--- src/rtl/dmem_arbiter_pkg.sv ---
// Shared types and constants for the two-port data-memory arbiter.
package dmem_arb_pkg;

    localparam int NUM_PORTS = 2;
    localparam int PORT_CORE = 0;
    localparam int PORT_DBG  = 1;

    typedef enum logic [1:0] {
        IDLE,
        RD_WAIT,
        RSP
    } state_t;

    function automatic logic [NUM_PORTS-1:0] port_onehot(input logic port);
        return port ? 2'b10 : 2'b01;
    endfunction

endpackage

--- src/rtl/dmem_arbiter_if.sv ---
// Requester-side request/response bundle for both arbiter ports.
interface dmem_arbiter_if;
    import dmem_arb_pkg::*;

    logic [NUM_PORTS-1:0]       req_valid;
    logic [NUM_PORTS-1:0]       req_ready;
    logic [NUM_PORTS-1:0]       req_we;
    logic [NUM_PORTS-1:0][31:0] req_addr;
    logic [NUM_PORTS-1:0][31:0] req_wdata;
    logic [NUM_PORTS-1:0]       rsp_valid;
    logic [NUM_PORTS-1:0]       rsp_ready;
    logic [31:0]                rsp_rdata;
    logic                       rsp_err;

    modport master (
        output req_valid, req_we, req_addr, req_wdata, rsp_ready,
        input  req_ready, rsp_valid, rsp_rdata, rsp_err
    );

    modport slave (
        input  req_valid, req_we, req_addr, req_wdata, rsp_ready,
        output req_ready, rsp_valid, rsp_rdata, rsp_err
    );

endinterface

--- src/rtl/dmem_arbiter_rr_arbiter2.sv ---
// Two-way round-robin grant: on a tie the port that was not granted last wins.
module rr_arbiter2 (
    input  logic [1:0] req,
    input  logic       last,
    output logic [1:0] grant
);

    always_comb begin
        grant = 2'b00;
        case (req)
            2'b01:   grant = 2'b01;
            2'b10:   grant = 2'b10;
            2'b11:   grant = last ? 2'b01 : 2'b10;
            default: grant = 2'b00;
        endcase
    end

endmodule

--- src/rtl/dmem_arbiter.sv ---
// Round-robin arbiter sharing one single-ported data memory between two requesters.
// Optional address checking is enabled by defining DMEM_ARB_CHK_EN.
module dmem_arbiter
    import dmem_arb_pkg::*;
#(
    parameter int MEM_SIZE  = 1024,
    parameter int ADDR_SIZE = 7
) (
    input  logic          clk,
    input  logic          rst,
    dmem_arbiter_if.slave bus,
    output logic [31:0]   mem_read_addr,
    input  logic [31:0]   mem_read_data,
    output logic [31:0]   mem_write_addr,
    output logic [31:0]   mem_write_data,
    output logic          mem_write_enable
);

`ifdef DMEM_ARB_CHK_EN
    localparam bit CHK_EN = 1'b1;
`else
    localparam bit CHK_EN = 1'b0;
`endif

    localparam logic [31:0] WORD_LIMIT = 32'(MEM_SIZE);

    generate
        if (ADDR_SIZE < 2 || MEM_SIZE < 1) begin : g_bad_geometry
            $error("dmem_arbiter: ADDR_SIZE must be >= 2 and MEM_SIZE >= 1");
        end
    endgenerate

    state_t      state_q, state_d;
    logic        last_q;
    logic        gnt_q;
    logic        err_q;
    logic [31:0] rdata_q;
    logic [31:0] raddr_q;

    logic [1:0]  grant;
    logic        gsel;
    logic        accept;
    logic        sel_we;
    logic [31:0] sel_addr;
    logic [31:0] sel_wdata;
    logic        addr_bad;

    rr_arbiter2 u_rr (
        .req   (bus.req_valid),
        .last  (last_q),
        .grant (grant)
    );

    always_comb begin
        gsel      = grant[1];
        sel_we    = bus.req_we[gsel];
        sel_addr  = bus.req_addr[gsel];
        sel_wdata = bus.req_wdata[gsel];
        addr_bad  = CHK_EN && ((sel_addr[1:0] != 2'b00) ||
                               ({2'b00, sel_addr[31:2]} >= WORD_LIMIT));
    end

    always_ff @(posedge clk or negedge rst) begin
        if (!rst) state_q <= IDLE;
        else      state_q <= state_d;
    end

    // Accept is gated by rst so every output reads 0 while reset is held.
    always_comb begin
        state_d          = state_q;
        accept           = 1'b0;
        bus.req_ready    = '0;
        bus.rsp_valid    = '0;
        bus.rsp_rdata    = '0;
        bus.rsp_err      = 1'b0;
        mem_read_addr    = raddr_q;
        mem_write_addr   = '0;
        mem_write_data   = '0;
        mem_write_enable = 1'b0;
        case (state_q)
            IDLE: begin
                if (rst && (bus.req_valid != '0)) begin
                    accept        = 1'b1;
                    bus.req_ready = grant;
                    if (sel_we && !addr_bad) begin
                        mem_write_enable = 1'b1;
                        mem_write_addr   = sel_addr;
                        mem_write_data   = sel_wdata;
                    end
                    if (!sel_we && !addr_bad) begin
                        mem_read_addr = sel_addr;
                        state_d       = RD_WAIT;
                    end else begin
                        state_d = RSP;
                    end
                end
            end
            RD_WAIT: state_d = RSP;
            RSP: begin
                bus.rsp_valid = port_onehot(gnt_q);
                bus.rsp_rdata = rdata_q;
                bus.rsp_err   = err_q;
                if (bus.rsp_ready[gnt_q]) state_d = IDLE;
            end
            default: state_d = IDLE;
        endcase
    end

    // rdata_q is cleared on every accept so writes and errors respond with 0.
    always_ff @(posedge clk or negedge rst) begin
        if (!rst) begin
            last_q  <= 1'b1;
            gnt_q   <= 1'b0;
            err_q   <= 1'b0;
            rdata_q <= '0;
            raddr_q <= '0;
        end else begin
            if (accept) begin
                last_q  <= gsel;
                gnt_q   <= gsel;
                err_q   <= addr_bad;
                rdata_q <= '0;
                if (!sel_we && !addr_bad) raddr_q <= sel_addr;
            end
            if (state_q == RD_WAIT) rdata_q <= mem_read_data;
        end
    end

endmodule

--- src/flat_wrapper.sv ---
// flat-port wrapper written by rule: the top's interface ports become plain ports
module dmem_arbiter_flat import dmem_arb_pkg::*;
#(
    parameter int MEM_SIZE  = 1024,
    parameter int ADDR_SIZE = 7
)
  (clk, rst, mem_read_addr, mem_read_data, mem_write_addr, mem_write_data, mem_write_enable, bus_req_valid, bus_req_we, bus_req_addr, bus_req_wdata, bus_rsp_ready, bus_req_ready, bus_rsp_valid, bus_rsp_rdata, bus_rsp_err);
  dmem_arbiter_if bus_i ();
  input  logic clk;
  input  logic rst;
  output logic [31:0] mem_read_addr;
  input  logic [31:0] mem_read_data;
  output logic [31:0] mem_write_addr;
  output logic [31:0] mem_write_data;
  output logic mem_write_enable;
  input wire logic [$bits(bus_i.req_valid)-1:0] bus_req_valid;
  input wire logic [$bits(bus_i.req_we)-1:0] bus_req_we;
  input wire logic [$bits(bus_i.req_addr)-1:0] bus_req_addr;
  input wire logic [$bits(bus_i.req_wdata)-1:0] bus_req_wdata;
  input wire logic [$bits(bus_i.rsp_ready)-1:0] bus_rsp_ready;
  output wire logic [$bits(bus_i.req_ready)-1:0] bus_req_ready;
  output wire logic [$bits(bus_i.rsp_valid)-1:0] bus_rsp_valid;
  output wire logic [$bits(bus_i.rsp_rdata)-1:0] bus_rsp_rdata;
  output wire logic [$bits(bus_i.rsp_err)-1:0] bus_rsp_err;
  assign bus_i.req_valid = bus_req_valid;
  assign bus_i.req_we = bus_req_we;
  assign bus_i.req_addr = bus_req_addr;
  assign bus_i.req_wdata = bus_req_wdata;
  assign bus_i.rsp_ready = bus_rsp_ready;
  assign bus_req_ready = bus_i.req_ready;
  assign bus_rsp_valid = bus_i.rsp_valid;
  assign bus_rsp_rdata = bus_i.rsp_rdata;
  assign bus_rsp_err = bus_i.rsp_err;
  dmem_arbiter #(.MEM_SIZE(MEM_SIZE), .ADDR_SIZE(ADDR_SIZE)) u_core (.clk(clk), .rst(rst), .bus(bus_i), .mem_read_addr(mem_read_addr), .mem_read_data(mem_read_data), .mem_write_addr(mem_write_addr), .mem_write_data(mem_write_data), .mem_write_enable(mem_write_enable));
endmodule
--- config.mk ---
export PLATFORM = asap7
export DESIGN_NAME = dmem_arbiter_flat
export DESIGN_NICKNAME = d
export VERILOG_FILES = /design/src/rtl/dmem_arbiter_pkg.sv /design/src/rtl/dmem_arbiter_if.sv /design/src/rtl/dmem_arbiter_rr_arbiter2.sv /design/src/rtl/dmem_arbiter.sv /design/src/flat_wrapper.sv
export SDC_FILE = /design/constraint.sdc
export NUM_CORES = 1
export LEC_CHECK = 0
export ABC_AREA = 1
export BUFFER_PORTS_ARGS = -buffer_cell BUFx2_ASAP7_75t_R
export CORE_MARGIN = 2
export CORE_UTILIZATION = 50
export CORNER = TC
export DETAILED_ROUTE_END_ITERATION = 8
export PLACE_DENSITY = 0.95
export SYNTH_ARGS = -nofsm -noshare
export SYNTH_HDL_FRONTEND = slang
export SYNTH_SLANG_ARGS = --single-unit
--- constraint.sdc ---
# times in ps, capacitances in fF
create_clock -name clk -period 665 [get_ports clk]
set_input_delay 33.25 -clock clk [delete_from_list [all_inputs] [get_ports clk]]
set_output_delay 33.25 -clock clk [all_outputs]
set_load 2 [all_outputs]
==> reports/results.tsv, run 1 <==
stage	metric	value	unit
clock_network	clk_pin_slew	24	ps
detailed_routing	wl_per_cell	2.03	um
timing	drv_slew	0	
synth	netlist_top_cells_area	DFFASRHQNx1 (35%), NAND2x1 (13%), OAI21x1 (10%)	
clock_network	hold_buffers	35	
synth	yosys.cell_types.count	17	
clock_network	cts_buffer_depth	2	
critical_path	worstPathRequired	632	ps
pwr	peakVddDrop	2.18	mV
timing	maxSlewHeadroom	27.5	%
critical_path	crit_fanout	36	
detailed_routing	wl	2250	um
critical_path	cp-end-kind	primary output	
die	start_util	51.5	%
clock_network	cts_inserted_buffers	9	
detailed_routing	vias	6752	
global_routing	busiest_layer	M3	
synth	synth_top_cell_area_share	35.0	%
die	die_y	16.1	um
detailed_routing	drc	0	
clock_network	cts-root-buf	BUFx4	
critical_path	reg2reg_to	u_core.rdata_q[6]	
placement	place_congestion	0.579	
run	maxCapViolCount	0	
global_routing	use_m2	18.2	%
timing	fmax	1940	MHz
timing	skew	2.95	ps
clock_network	clk_latency	61	ps
global_routing	grt_pass1_vias	6561	
placement	dp_slack	217	ps
timing	setup_slack	149	ps
critical_path	crit_type	reg2out	
detailed_routing	drt_pass1_iterations	4	
clock_network	htreeDepth	3	
critical_path	r2r_setup_slack	240	ps
timing	rsz0062_at_grt	false	
critical_path	crit_path_start	u_core.state_q[0]	
timing	fin_crit	516	ps
global_routing	grt_start_max_net_pins	66	
die	die_area	260	sq um
timing	worstMarginPinSlew	232	ps
pwr	powerDensity	6340	nW/um^2
synth	avgSynthCellArea	0.116	sq um
outcome	status	complete, no violations	
detailed_routing	postRouteAntennaNets	0	
timing	setup-tns-final	0	ps
critical_path	startpoint_type	register	
clock_network	cts_tree	done	
synth	netlist_instances	635	
global_routing	grt_pass1_wl	3430	um
clock_network	cts.sinks	68	
synth	yosysWarnings	1	
die	rows	44	
synth	yosysSeqAreaShare	35.0	%
global_routing	grt_use_total	10.3	%
final_layout	diodes	0	
final_layout	drive_above_1_share	38.9	%
critical_path	critical_path_arrival	483	ps
worst_hold_path	hp-class	in2async	
synth	yosys.area.top_type	DFFASRHQNx1	
die	coreArea	143	sq um
final_layout	fin_nets	1181	
timing	fin_crit_sh	77.6	%
critical_path	reg2reg_from	u_core.state_q[0]	
clock_network	cts_resized	0	
detailed_routing	drt-vias-per-instance	6.10	
global_routing	m4_usage	8.75	%
global_routing	m3_usage	18.5	%
detailed_routing	drt_iter0_markers	174	
timing	hold_viol_final	0	
placement	portBuffers	300	
pwr	p_leak	75.8	nW
clock_network	cts_setup_buffers	0	
timing	setup-violations-final	0	
placement	dp_hpwl	1820	um
die	die_x	16.1	um
critical_path	endpoint	mem_write_data[24]	
synth	synth.cell_area	73.6	sq um
critical_path	r2r_cells	7	
global_routing	overflow	0	
die	ios	302	
final_layout	syn_to_final_growth	39.4	%
synth	ys_ff_latch	68	
==> layout by cell type (no fill, tap or decap) <==
| cell | instances |
|---|---|
| OAI22x1 | 32 |
| AND3x1 | 66 |
| BUFx8 | 1 |
| AOI22x1 | 1 |
| BUFx4 | 9 |
| BUFx2 | 337 |
| AND2x2 | 33 |
| OAI21x1 | 66 |
| DFFASRHQNx1 | 68 |
| BUFx3 | 12 |
| INVx1 | 143 |
| TIELOx1 | 1 |
| NAND2x1 | 106 |
| TIEHIx1 | 68 |
| NOR2x1 | 34 |
| INVx4 | 2 |
| BUFx10 | 2 |
| AO21x1 | 2 |
| AOI21x1 | 35 |
==> worst min path at each step <==
stage,from,endpoint
2_1_floorplan,rst,u_core.last_q
3_3_place_gp,u_core.rdata_q[6],u_core.rdata_q[6]
3_5_place_dp,u_core.rdata_q[16],u_core.rdata_q[16]
4_1_cts,mem_read_data[26],u_core.rdata_q[26]
5_1_grt,mem_read_data[30],u_core.rdata_q[30]
6_report,rst,u_core.rdata_q[26]
==> state kept, by name (all words and copies together), names as in the netlist <==
| register | count |
|---|---|
| u_core.state_q | 2 |
| u_core.last_q | 1 |
| u_core.gnt_q | 1 |
| u_core.rdata_q | 32 |
| u_core.raddr_q | 32 |
==> through the flow <==
stage / hold slack, ps / cells / util (%) / area (sq um) / total power [mW]
finish: 2.78 / 1106 / 71.7 / 103 / 0.650
global route: 0.651 / 1106 / 71.7 / 103 / 0.677
CTS: 1.90 / 1106 / 71.7 / 103 / 0.652
detailed placement: 55.6 / 1055 / 68.7 / 98.2 / 0.561
global placement: 55.1 / 1055 / 68.7 / 98.2 / 0.555
floorplan: 6.58 / 702 / - / 76.5 / 0.466
==> cell type report <==
class | instances | area (sq um)
tap | 88 | 2.57
clock buffer | 14 | 1.65
multi-input combinational | 375 | 37.7
fill | 711 | 40.5
inverter | 143 | 6.25
tie | 69 | 3.02
timing repair buffer | 347 | 25.5
sequential | 68 | 25.8
clock inverter | 2 | 0.175
==> synthesized netlist by cell type, drive strengths merged <==
cell       count
AND2          33
AND3          66
AO21           2
AOI21         35
AOI22          1
BUF           47
DFFASRHQN     68
INV          143
NAND2        106
NOR2          34
OAI21         66
OAI22         32
TIEHI          1
TIELO          1
==> power breakdown <==
group,total (mW),internal [mW],switching (mW)
sequential,0.204,0.178,0.0263
combinational,0.357,0.134,0.223
clock,0.0887,0.0461,0.0425
total,0.650,0.358,0.292
==> cell families (layout without fill, tap and decap cells) <==
logic type      count (synthesis)  in the layout  share of synthesized area (%)
compound gates                136            136                           22.8
buf+inv                       190            506                           13.7
flops                          68             68                           35.0
other cells                     2             69                          0.119
simple gates                  239            239                           28.4
==> critical path, stage by stage (launching register included) <==
cell,delay (ps)
DFFASRHQNx1,57
BUFx3,44
AND2x2,37
NAND2x1,49
INVx1,18
BUFx3,42
NAND2x1,27
BUFx3,64
NOR2x1,26
BUFx2,29
==> per-layer routing <==
layer  vias up  wire (um)  part of all wire, %
M7           -          0                    0
M6           0          0                    0
M2        3328        656                   29
M4         172        429                   19
M3         612        932                   41
M5           2        230                   10
M1        2638          -                    -
(Power assumes the default switching activity.)
==> run 2: changes to the inputs <==
--- a/config.mk
+++ b/config.mk
@@ -5,10 +5,10 @@
 export SDC_FILE = /design/constraint.sdc
 export NUM_CORES = 1
 export LEC_CHECK = 0
-export ABC_AREA = 1
+export ABC_AREA = 0
 export BUFFER_PORTS_ARGS = -buffer_cell BUFx2_ASAP7_75t_R
 export CORE_MARGIN = 2
-export CORE_UTILIZATION = 50
+export CORE_UTILIZATION = 48
 export CORNER = TC
 export DETAILED_ROUTE_END_ITERATION = 8
 export PLACE_DENSITY = 0.95
==> constraint.sdc (replaced) <==
# times in ps, capacitances in fF
create_clock -name clk -period 480 [get_ports clk]
set_input_delay 24 -clock clk [delete_from_list [all_inputs] [get_ports clk]]
set_output_delay 24 -clock clk [all_outputs]
set_load 2 [all_outputs]
==> reports/results.tsv, run 2 <==
stage	metric	value	unit	change
critical_path	r2r_setup_slack	139	ps	was 240 ps
placement	place_congestion	0.633		was 0.579
critical_path	critical_path_arrival	401	ps	was 483 ps
detailed_routing	drt_pass1_iterations	4		unchanged
synth	yosys.area.top_type	DFFASRHQNx1		unchanged
final_layout	seq_area	25.8	sq um	unchanged
timing	skew	3.92	ps	was 2.95 ps
placement	dp_hpwl	1960	um	was 1820 um
clock_network	cts_resized	0		unchanged
timing	fmax	2350	MHz	
placement	portBuffers	300		unchanged
die	die_x	16.6	um	was 16.1 um
synth	yosysSeqAreaShare	33.8	%	was 35.0%
die	rows	46		was 44
clock_network	cts_buffer_depth	2		unchanged
critical_path	startpoint_type	register		unchanged
clock_network	htreeDepth	3		unchanged
synth	dominantRegCellSynth	DFFASRHQNx1		unchanged
detailed_routing	drc	0		unchanged
final_layout	syn_to_final_growth	40.8	%	was 39.4%
critical_path	r2r_cells	4		was 7
timing	setup-tns-final	0	ps	unchanged
worst_hold_path	hp-class	in2async		unchanged
outcome	status	complete, no violations		unchanged
pwr	p_leak	85.7	nW	was 75.8 nW
global_routing	grt_pass1_wl	4020	um	was 3430 um
detailed_routing	m4_wirelength	596	um	was 429 um
synth	ys_ff_latch	68		unchanged
global_routing	grt_use_total	11.4	%	was 10.3%
synth	async_flop_share	100	%	unchanged
final_layout	drive_above_1_share	65.5	%	was 38.9%
die	coreArea	156	sq um	was 143 sq um
synth	synth.cell_area	76.2	sq um	was 73.6 sq um
critical_path	cp-end-kind	primary output		unchanged
final_layout	diodes	0		unchanged
final_layout	nFillCells	710		was 711
run	maxCapViolCount	0		unchanged
timing	setup-violations-final	0		unchanged
synth	netlist_instances	580		was 635
detailed_routing	vias	8122		was 6752
clock_network	clk_pin_slew	22	ps	was 24 ps
critical_path	reg2reg_to	u_core.rdata_q[5]		was u_core.rdata_q[6]
clock_network	cts_tree	done		unchanged
die	die_y	16.6	um	was 16.1 um
clock_network	cts_setup_buffers	0		unchanged
clock_network	cts_inserted_buffers	9		unchanged
timing	hold_viol_final	0		unchanged
detailed_routing	drt-m2-wl	700	um	was 656 um
final_layout	final_cell_count_no_fill	1101		was 1106
synth	yosys.cell_types.count	26		was 17
global_routing	grt_pass1_vias	7268		was 6561
timing	whs	3.47	ps	was 2.78 ps
critical_path	crit_fanout	98		was 36
final_layout	reg_top3	u_core.raddr_q x32, u_core.rdata_q x32, u_core.state_q x2		unchanged
final_layout	fin_nets	1173		was 1181
timing	worstMarginPinSlew	240	ps	was 232 ps
global_routing	grt_start_max_net_pins	99		was 66
detailed_routing	drt-vias-per-instance	7.38		was 6.10
die	start_util	49.0	%	was 51.5%
detailed_routing	drt_iter0_markers	326		was 174
global_routing	overflow	0		unchanged
timing	maxSlewHeadroom	24.9	%	was 27.5%
critical_path	reg2reg_from	u_core.state_q[0]		unchanged
final_layout	final_common_cell	BUFx2		unchanged
timing	drv_slew	0		unchanged
timing	rsz0062_at_grt	false		unchanged
pwr	powerDensity	9070	nW/um^2	was 6340 nW/um^2
synth	avgSynthCellArea	0.131	sq um	was 0.116 sq um
timing	fin_crit	425	ps	
die	ios	302		unchanged
clock_network	cts-root-buf	BUFx4		unchanged
placement	place_inst	985		was 1055
detailed_routing	wl_m3	1250	um	was 932 um
timing	fin_crit_sh	88.5	%	
detailed_routing	wl_per_cell	2.52	um	was 2.03 um
final_layout	final_cell_mix	BUFx2 (401), AND2x2 (131), INVx1 (68), DFFASRHQNx1 (68), TIEHIx1 (68)		was BUFx2 (337), INVx1 (143), NAND2x1 (106), DFFASRHQNx1 (68), TIEHIx1 (68)
critical_path	worstPathRequired	456	ps	was 632 ps
die	die_area	275	sq um	was 260 sq um
pwr	peakVddDrop	3.26	mV	was 2.18 mV
detailed_routing	highest-signal-layer	M5		
critical_path	crit_type	reg2out		unchanged
clock_network	clk_latency	63	ps	was 61 ps
detailed_routing	postRouteAntennaNets	0		unchanged
detailed_routing	wl	2770	um	was 2250 um
final_layout	multi_input_area	40.7	sq um	was 37.7 sq um
synth	yosysWarnings	1		unchanged
synth	netlist_top_cells_area	DFFASRHQNx1 (34%), AND2x2 (15%), OA211x2 (10%)		was DFFASRHQNx1 (35%), NAND2x1 (13%), OAI21x1 (10%)
synth	synth.most_common_cell	AND2x2		was INVx1
synth	synth_top_cell_area_share	33.8	%	was 35.0%
synth	synthTopCellsByCount	AND2x2 (131), DFFASRHQNx1 (68), INVx1 (68)		was INVx1 (143), NAND2x1 (106), DFFASRHQNx1 (68)
clock_network	cts.sinks	68		unchanged
## run 2: where the power goes
part | switching, mW | internal (mW)
logic | 0.290 | 0.259
registers | 0.0466 | 0.260
clock network | 0.0611 | 0.0557
total | 0.398 | 0.574
## run 2: critical path: stages, from the launching register on
cell	delay (ps)
DFFASRHQNx1	76
OAI21x1	30
BUFx3	98
AND2x2	49
OA211x2	27
BUFx2	24
## run 2: cells by family (layout without fill, tap and decap cells)
| kind of cell | count (synthesis) | after routing | share of synthesized area (%) |
|---|---|---|---|
| and+or+nand+nor | 203 | 203 | 23.4 |
| AOI/OAI and AO/OA | 172 | 172 | 30.0 |
| buffers and inverters | 135 | 497 | 12.6 |
| DFF | 68 | 68 | 33.8 |
| other | 2 | 69 | 0.115 |
## run 2: stage by stage
stage / total power, mW / area [sq um] / utilization (%) / setup slack [ps]
4_1_cts: 0.963 / 106 / 68.2 / 71.5
2_1_floorplan: 0.709 / 79.1 / - / 228
6_report: 0.972 / 107 / 68.9 / 55.3
3_3_place_gp: 0.826 / 98.2 / 63.1 / 146
5_1_grt: 1.00 / 107 / 68.9 / 45.6
3_5_place_dp: 0.834 / 98.2 / 63.1 / 144
## run 2: layer usage
layer  global-route usage [%]  vias to the layer above
M2                       19.9                     4066
M6                          0                        0
M5                       5.79                        0
M7                          0                        -
M4                       9.56                      187
M1                          -                     2854
M3                       21.4                     1015
## run 2: worst max-delay path by stage
stage                        startpoint            endpoint  cells after the start
after floorplan           u_core.last_q  u_core.raddr_q[10]                      4
after global placement    u_core.last_q   mem_write_addr[1]                      4
after detailed placement  u_core.last_q  mem_write_data[28]                      4
after CTS                 u_core.last_q  mem_write_data[28]                      4
after global routing      u_core.last_q  mem_write_data[29]                      5
final                     u_core.last_q  mem_write_data[28]                      5
## run 2: layout make-up
cell class                 instances  share of cell area [%]
clock buffer                      12                    1.31
timing repair buffer             413                    28.3
tie                               69                    2.81
inverter                          69                    2.83
clock inverter                     3                   0.218
sequential                        68                    24.0
multi-input combinational        375                    38.0
tap                               92                    2.50
## run 2: timing repair
action / CTS / global route
hold buffers: 85 / 16
hold endpoints to repair: 132 / 16
endpoints found under the setup margin: 0 / 0
==> run 3: changes to the inputs <==
--- a/config.mk
+++ b/config.mk
@@ -8,10 +8,10 @@
 export ABC_AREA = 0
 export BUFFER_PORTS_ARGS = -buffer_cell BUFx2_ASAP7_75t_R
 export CORE_MARGIN = 2
-export CORE_UTILIZATION = 48
+export CORE_UTILIZATION = 44
 export CORNER = TC
 export DETAILED_ROUTE_END_ITERATION = 8
-export PLACE_DENSITY = 0.95
+export PLACE_DENSITY = 0.92
 export SYNTH_ARGS = -nofsm -noshare
 export SYNTH_HDL_FRONTEND = slang
 export SYNTH_SLANG_ARGS = --single-unit
==> constraint.sdc (replaced) <==
# times in ps, capacitances in fF
create_clock -name clk -period 350 [get_ports clk]
set_input_delay 17.5 -clock clk [delete_from_list [all_inputs] [get_ports clk]]
set_output_delay 17.5 -clock clk [all_outputs]
set_load 2 [all_outputs]
==> reports/results.tsv, run 3 (synthesis gave the netlist of run 2 again) <==
stage	metric	value	unit	change
critical_path	crit_fanout	65		was 98
placement	dpl_cell_area	98.8	sq um	was 98.2 sq um
die	coreArea	169	sq um	was 156 sq um
final_layout	syn_to_final_growth	48.7	%	was 40.8%
pwr	p_leak	95.2	nW	was 85.7 nW
timing	fin_crit_sh	98.7	%	
timing	hold_viol_final	0		unchanged
timing	rsz0062_at_grt	true		was false
detailed_routing	wl_per_cell	2.51	um	was 2.52 um
critical_path	reg2reg_to	u_core.rdata_q[13]		was u_core.rdata_q[5]
die	die_x	17.2	um	was 16.6 um
timing	setup-tns-final	0	ps	unchanged
final_layout	diodes	0		unchanged
detailed_routing	drt_iter0_markers	285		was 326
clock_network	cts_inserted_buffers	9		unchanged
critical_path	crit_type	reg2out		unchanged
critical_path	startpoint_type	register		unchanged
global_routing	overflow	0		unchanged
die	ios	302		unchanged
final_layout	reg_top3	u_core.raddr_q x32, u_core.rdata_q x32, u_core.state_q x2		unchanged
worst_hold_path	holdPathStages	4		
detailed_routing	drt-vias-per-instance	7.04		was 7.38
global_routing	grt_pass1_vias	7563		was 7268
placement	dp_hpwl	1990	um	was 1960 um
final_layout	final_area	113	sq um	was 107 sq um
critical_path	worstPathRequired	333	ps	was 456 ps
final_layout	fin_nets	1223		was 1173
final_layout	final_util	66.9	%	was 68.9%
die	die_y	17.2	um	was 16.6 um
detailed_routing	wl	2900	um	was 2770 um
clock_network	clk_latency	62	ps	was 63 ps
global_routing	grt_pass1_wl	4190	um	was 4020 um
timing	fin_crit	345	ps	
critical_path	critical_path_arrival	328	ps	was 401 ps
placement	dp_slack	25.9	ps	was 144 ps
placement	place_congestion	0.616		was 0.633
die	die_area	294	sq um	was 275 sq um
final_layout	nFillCells	751		was 710
worst_hold_path	hp-class	in2reg		was in2async
critical_path	r2r_cells	4		unchanged
clock_network	cts_tree	done		unchanged
clock_network	cts.sinks	68		unchanged
timing	fmax	2900	MHz	
critical_path	reg2reg_from	u_core.state_q[0]		unchanged
detailed_routing	vias	8142		was 8122
detailed_routing	postRouteAntennaNets	0		unchanged
pwr	peakVddDrop	3.39	mV	was 3.26 mV
outcome	status	complete, no violations		unchanged
timing	maxSlewHeadroom	29.2	%	was 24.9%
detailed_routing	drt_pass1_iterations	4		unchanged
clock_network	cts-root-buf	BUFx4		unchanged
pwr	powerDensity	12100	nW/um^2	was 9070 nW/um^2
global_routing	grt_start_max_net_pins	69		was 99
final_layout	final_common_cell	BUFx2		unchanged
timing	setup_slack	4.66	ps	was 55.3 ps
timing	drv_slew	0		unchanged
timing	setup-violations-final	0		unchanged
timing	worstMarginPinSlew	227	ps	was 240 ps
clock_network	clk_pin_slew	25	ps	was 22 ps
run	maxCapViolCount	0		unchanged
detailed_routing	drc	0		unchanged
die	start_util	45.0	%	was 49.0%
placement	portBuffers	300		unchanged
clock_network	cts_buffer_depth	2		unchanged
clock_network	htreeDepth	3		unchanged
global_routing	grt_use_total	11.2	%	was 11.4%
critical_path	crit_path_start	u_core.state_q[1]		was u_core.last_q
critical_path	cp-end-kind	primary output		unchanged
pwr	power.total	1.38	mW	was 972 uW
critical_path	r2r_setup_slack	28	ps	was 139 ps
final_layout	final_cell_mix	BUFx2 (416), AND2x2 (130), INVx1 (68), DFFASRHQNx1 (68), TIEHIx1 (68)		was BUFx2 (401), AND2x2 (131), INVx1 (68), DFFASRHQNx1 (68), TIEHIx1 (68)
worst_hold_path	worst_hold_startpoint	bus_req_addr[36]		
worst_hold_path	whs_endpoint	u_core.raddr_q[4]		
die	rows	48		was 46
timing	skew	4.02	ps	was 3.92 ps
final_layout	drive_above_1_share	67.2	%	was 65.5%
==> run 3: changes by cell type in the layout (fill, tap and decap cells not counted), moves of 2 or more <==
cell    before  now
BUFx3       12   18
BUFx2      401  416
BUFx8        0    2
BUFx6f       1   23
BUFx4        9   11
==> run 3: layer usage <==
| layer | part of all wire, % | global-route usage (%) | routed length [um] |
|---|---|---|---|
| M2 | 28 | 20.1 | 806 |
| M5 | 6.1 | 4.51 | 178 |
| M4 | 20 | 8.76 | 572 |
| M7 | 0 | 0 | 0 |
| M6 | 0.10 | 0 | 3 |
| M3 | 46 | 21.7 | 1330 |
==> run 3: power by group <==
| group | internal (mW) | switching (mW) | total, mW |
|---|---|---|---|
| registers | 0.356 | 0.0662 | 0.423 |
| logic | 0.387 | 0.404 | 0.791 |
| clock network | 0.0767 | 0.0844 | 0.161 |
==> run 3: area by class of cell <==
type | instances | area (sq um) | area share (%)
flip-flops and latches | 68 | 25.8 | 22.8
tie cells | 69 | 3.02 | 2.66
repair buffers | 460 | 35.8 | 31.6
multi-input cells | 378 | 41.1 | 36.3
clock buffers | 13 | 1.44 | 1.27
inverters | 69 | 3.03 | 2.68
clock inverters | 3 | 0.233 | 0.206
well taps | 96 | 2.80 | 2.47
==> run 3: how the worst max path moves through the flow <==
stage	cells after the start	endpoint	slack, ps
2_1_floorplan	4	u_core.raddr_q[10]	98
3_3_place_gp	4	u_core.rdata_q[17]	34
3_5_place_dp	4	u_core.rdata_q[8]	26
4_1_cts	5	mem_write_data[1]	2
5_1_grt	5	mem_read_addr[2]	-7
6_report	5	mem_read_addr[2]	5
==> run 3: timing repair <==
item / CTS / global route
setup buffers: 5 / 5
endpoints found under the hold margin: 65 / 2
gates resized for setup: 6 / 47
hold buffers: 132 / 2
pin swaps: 3 / 8
cloned: 3 / 2
endpoints found under the setup margin: 96 / 108
==> run 3: worst max-delay path, stage by stage, from the launching register on <==
cell	delay, ps
DFFASRHQNx1	72
AND3x1	37
BUFx8	37
AOI22x1	23
OA222x2	39
BUFx2	24
==> run 3: stage by stage <==
step / cells / hold slack [ps]
floorplan: 647 / -9.17
global placement: 991 / 46.8
detailed placement: 991 / 46.9
CTS: 1147 / 1.12
global route: 1156 / 0.372
finish: 1156 / 2.04
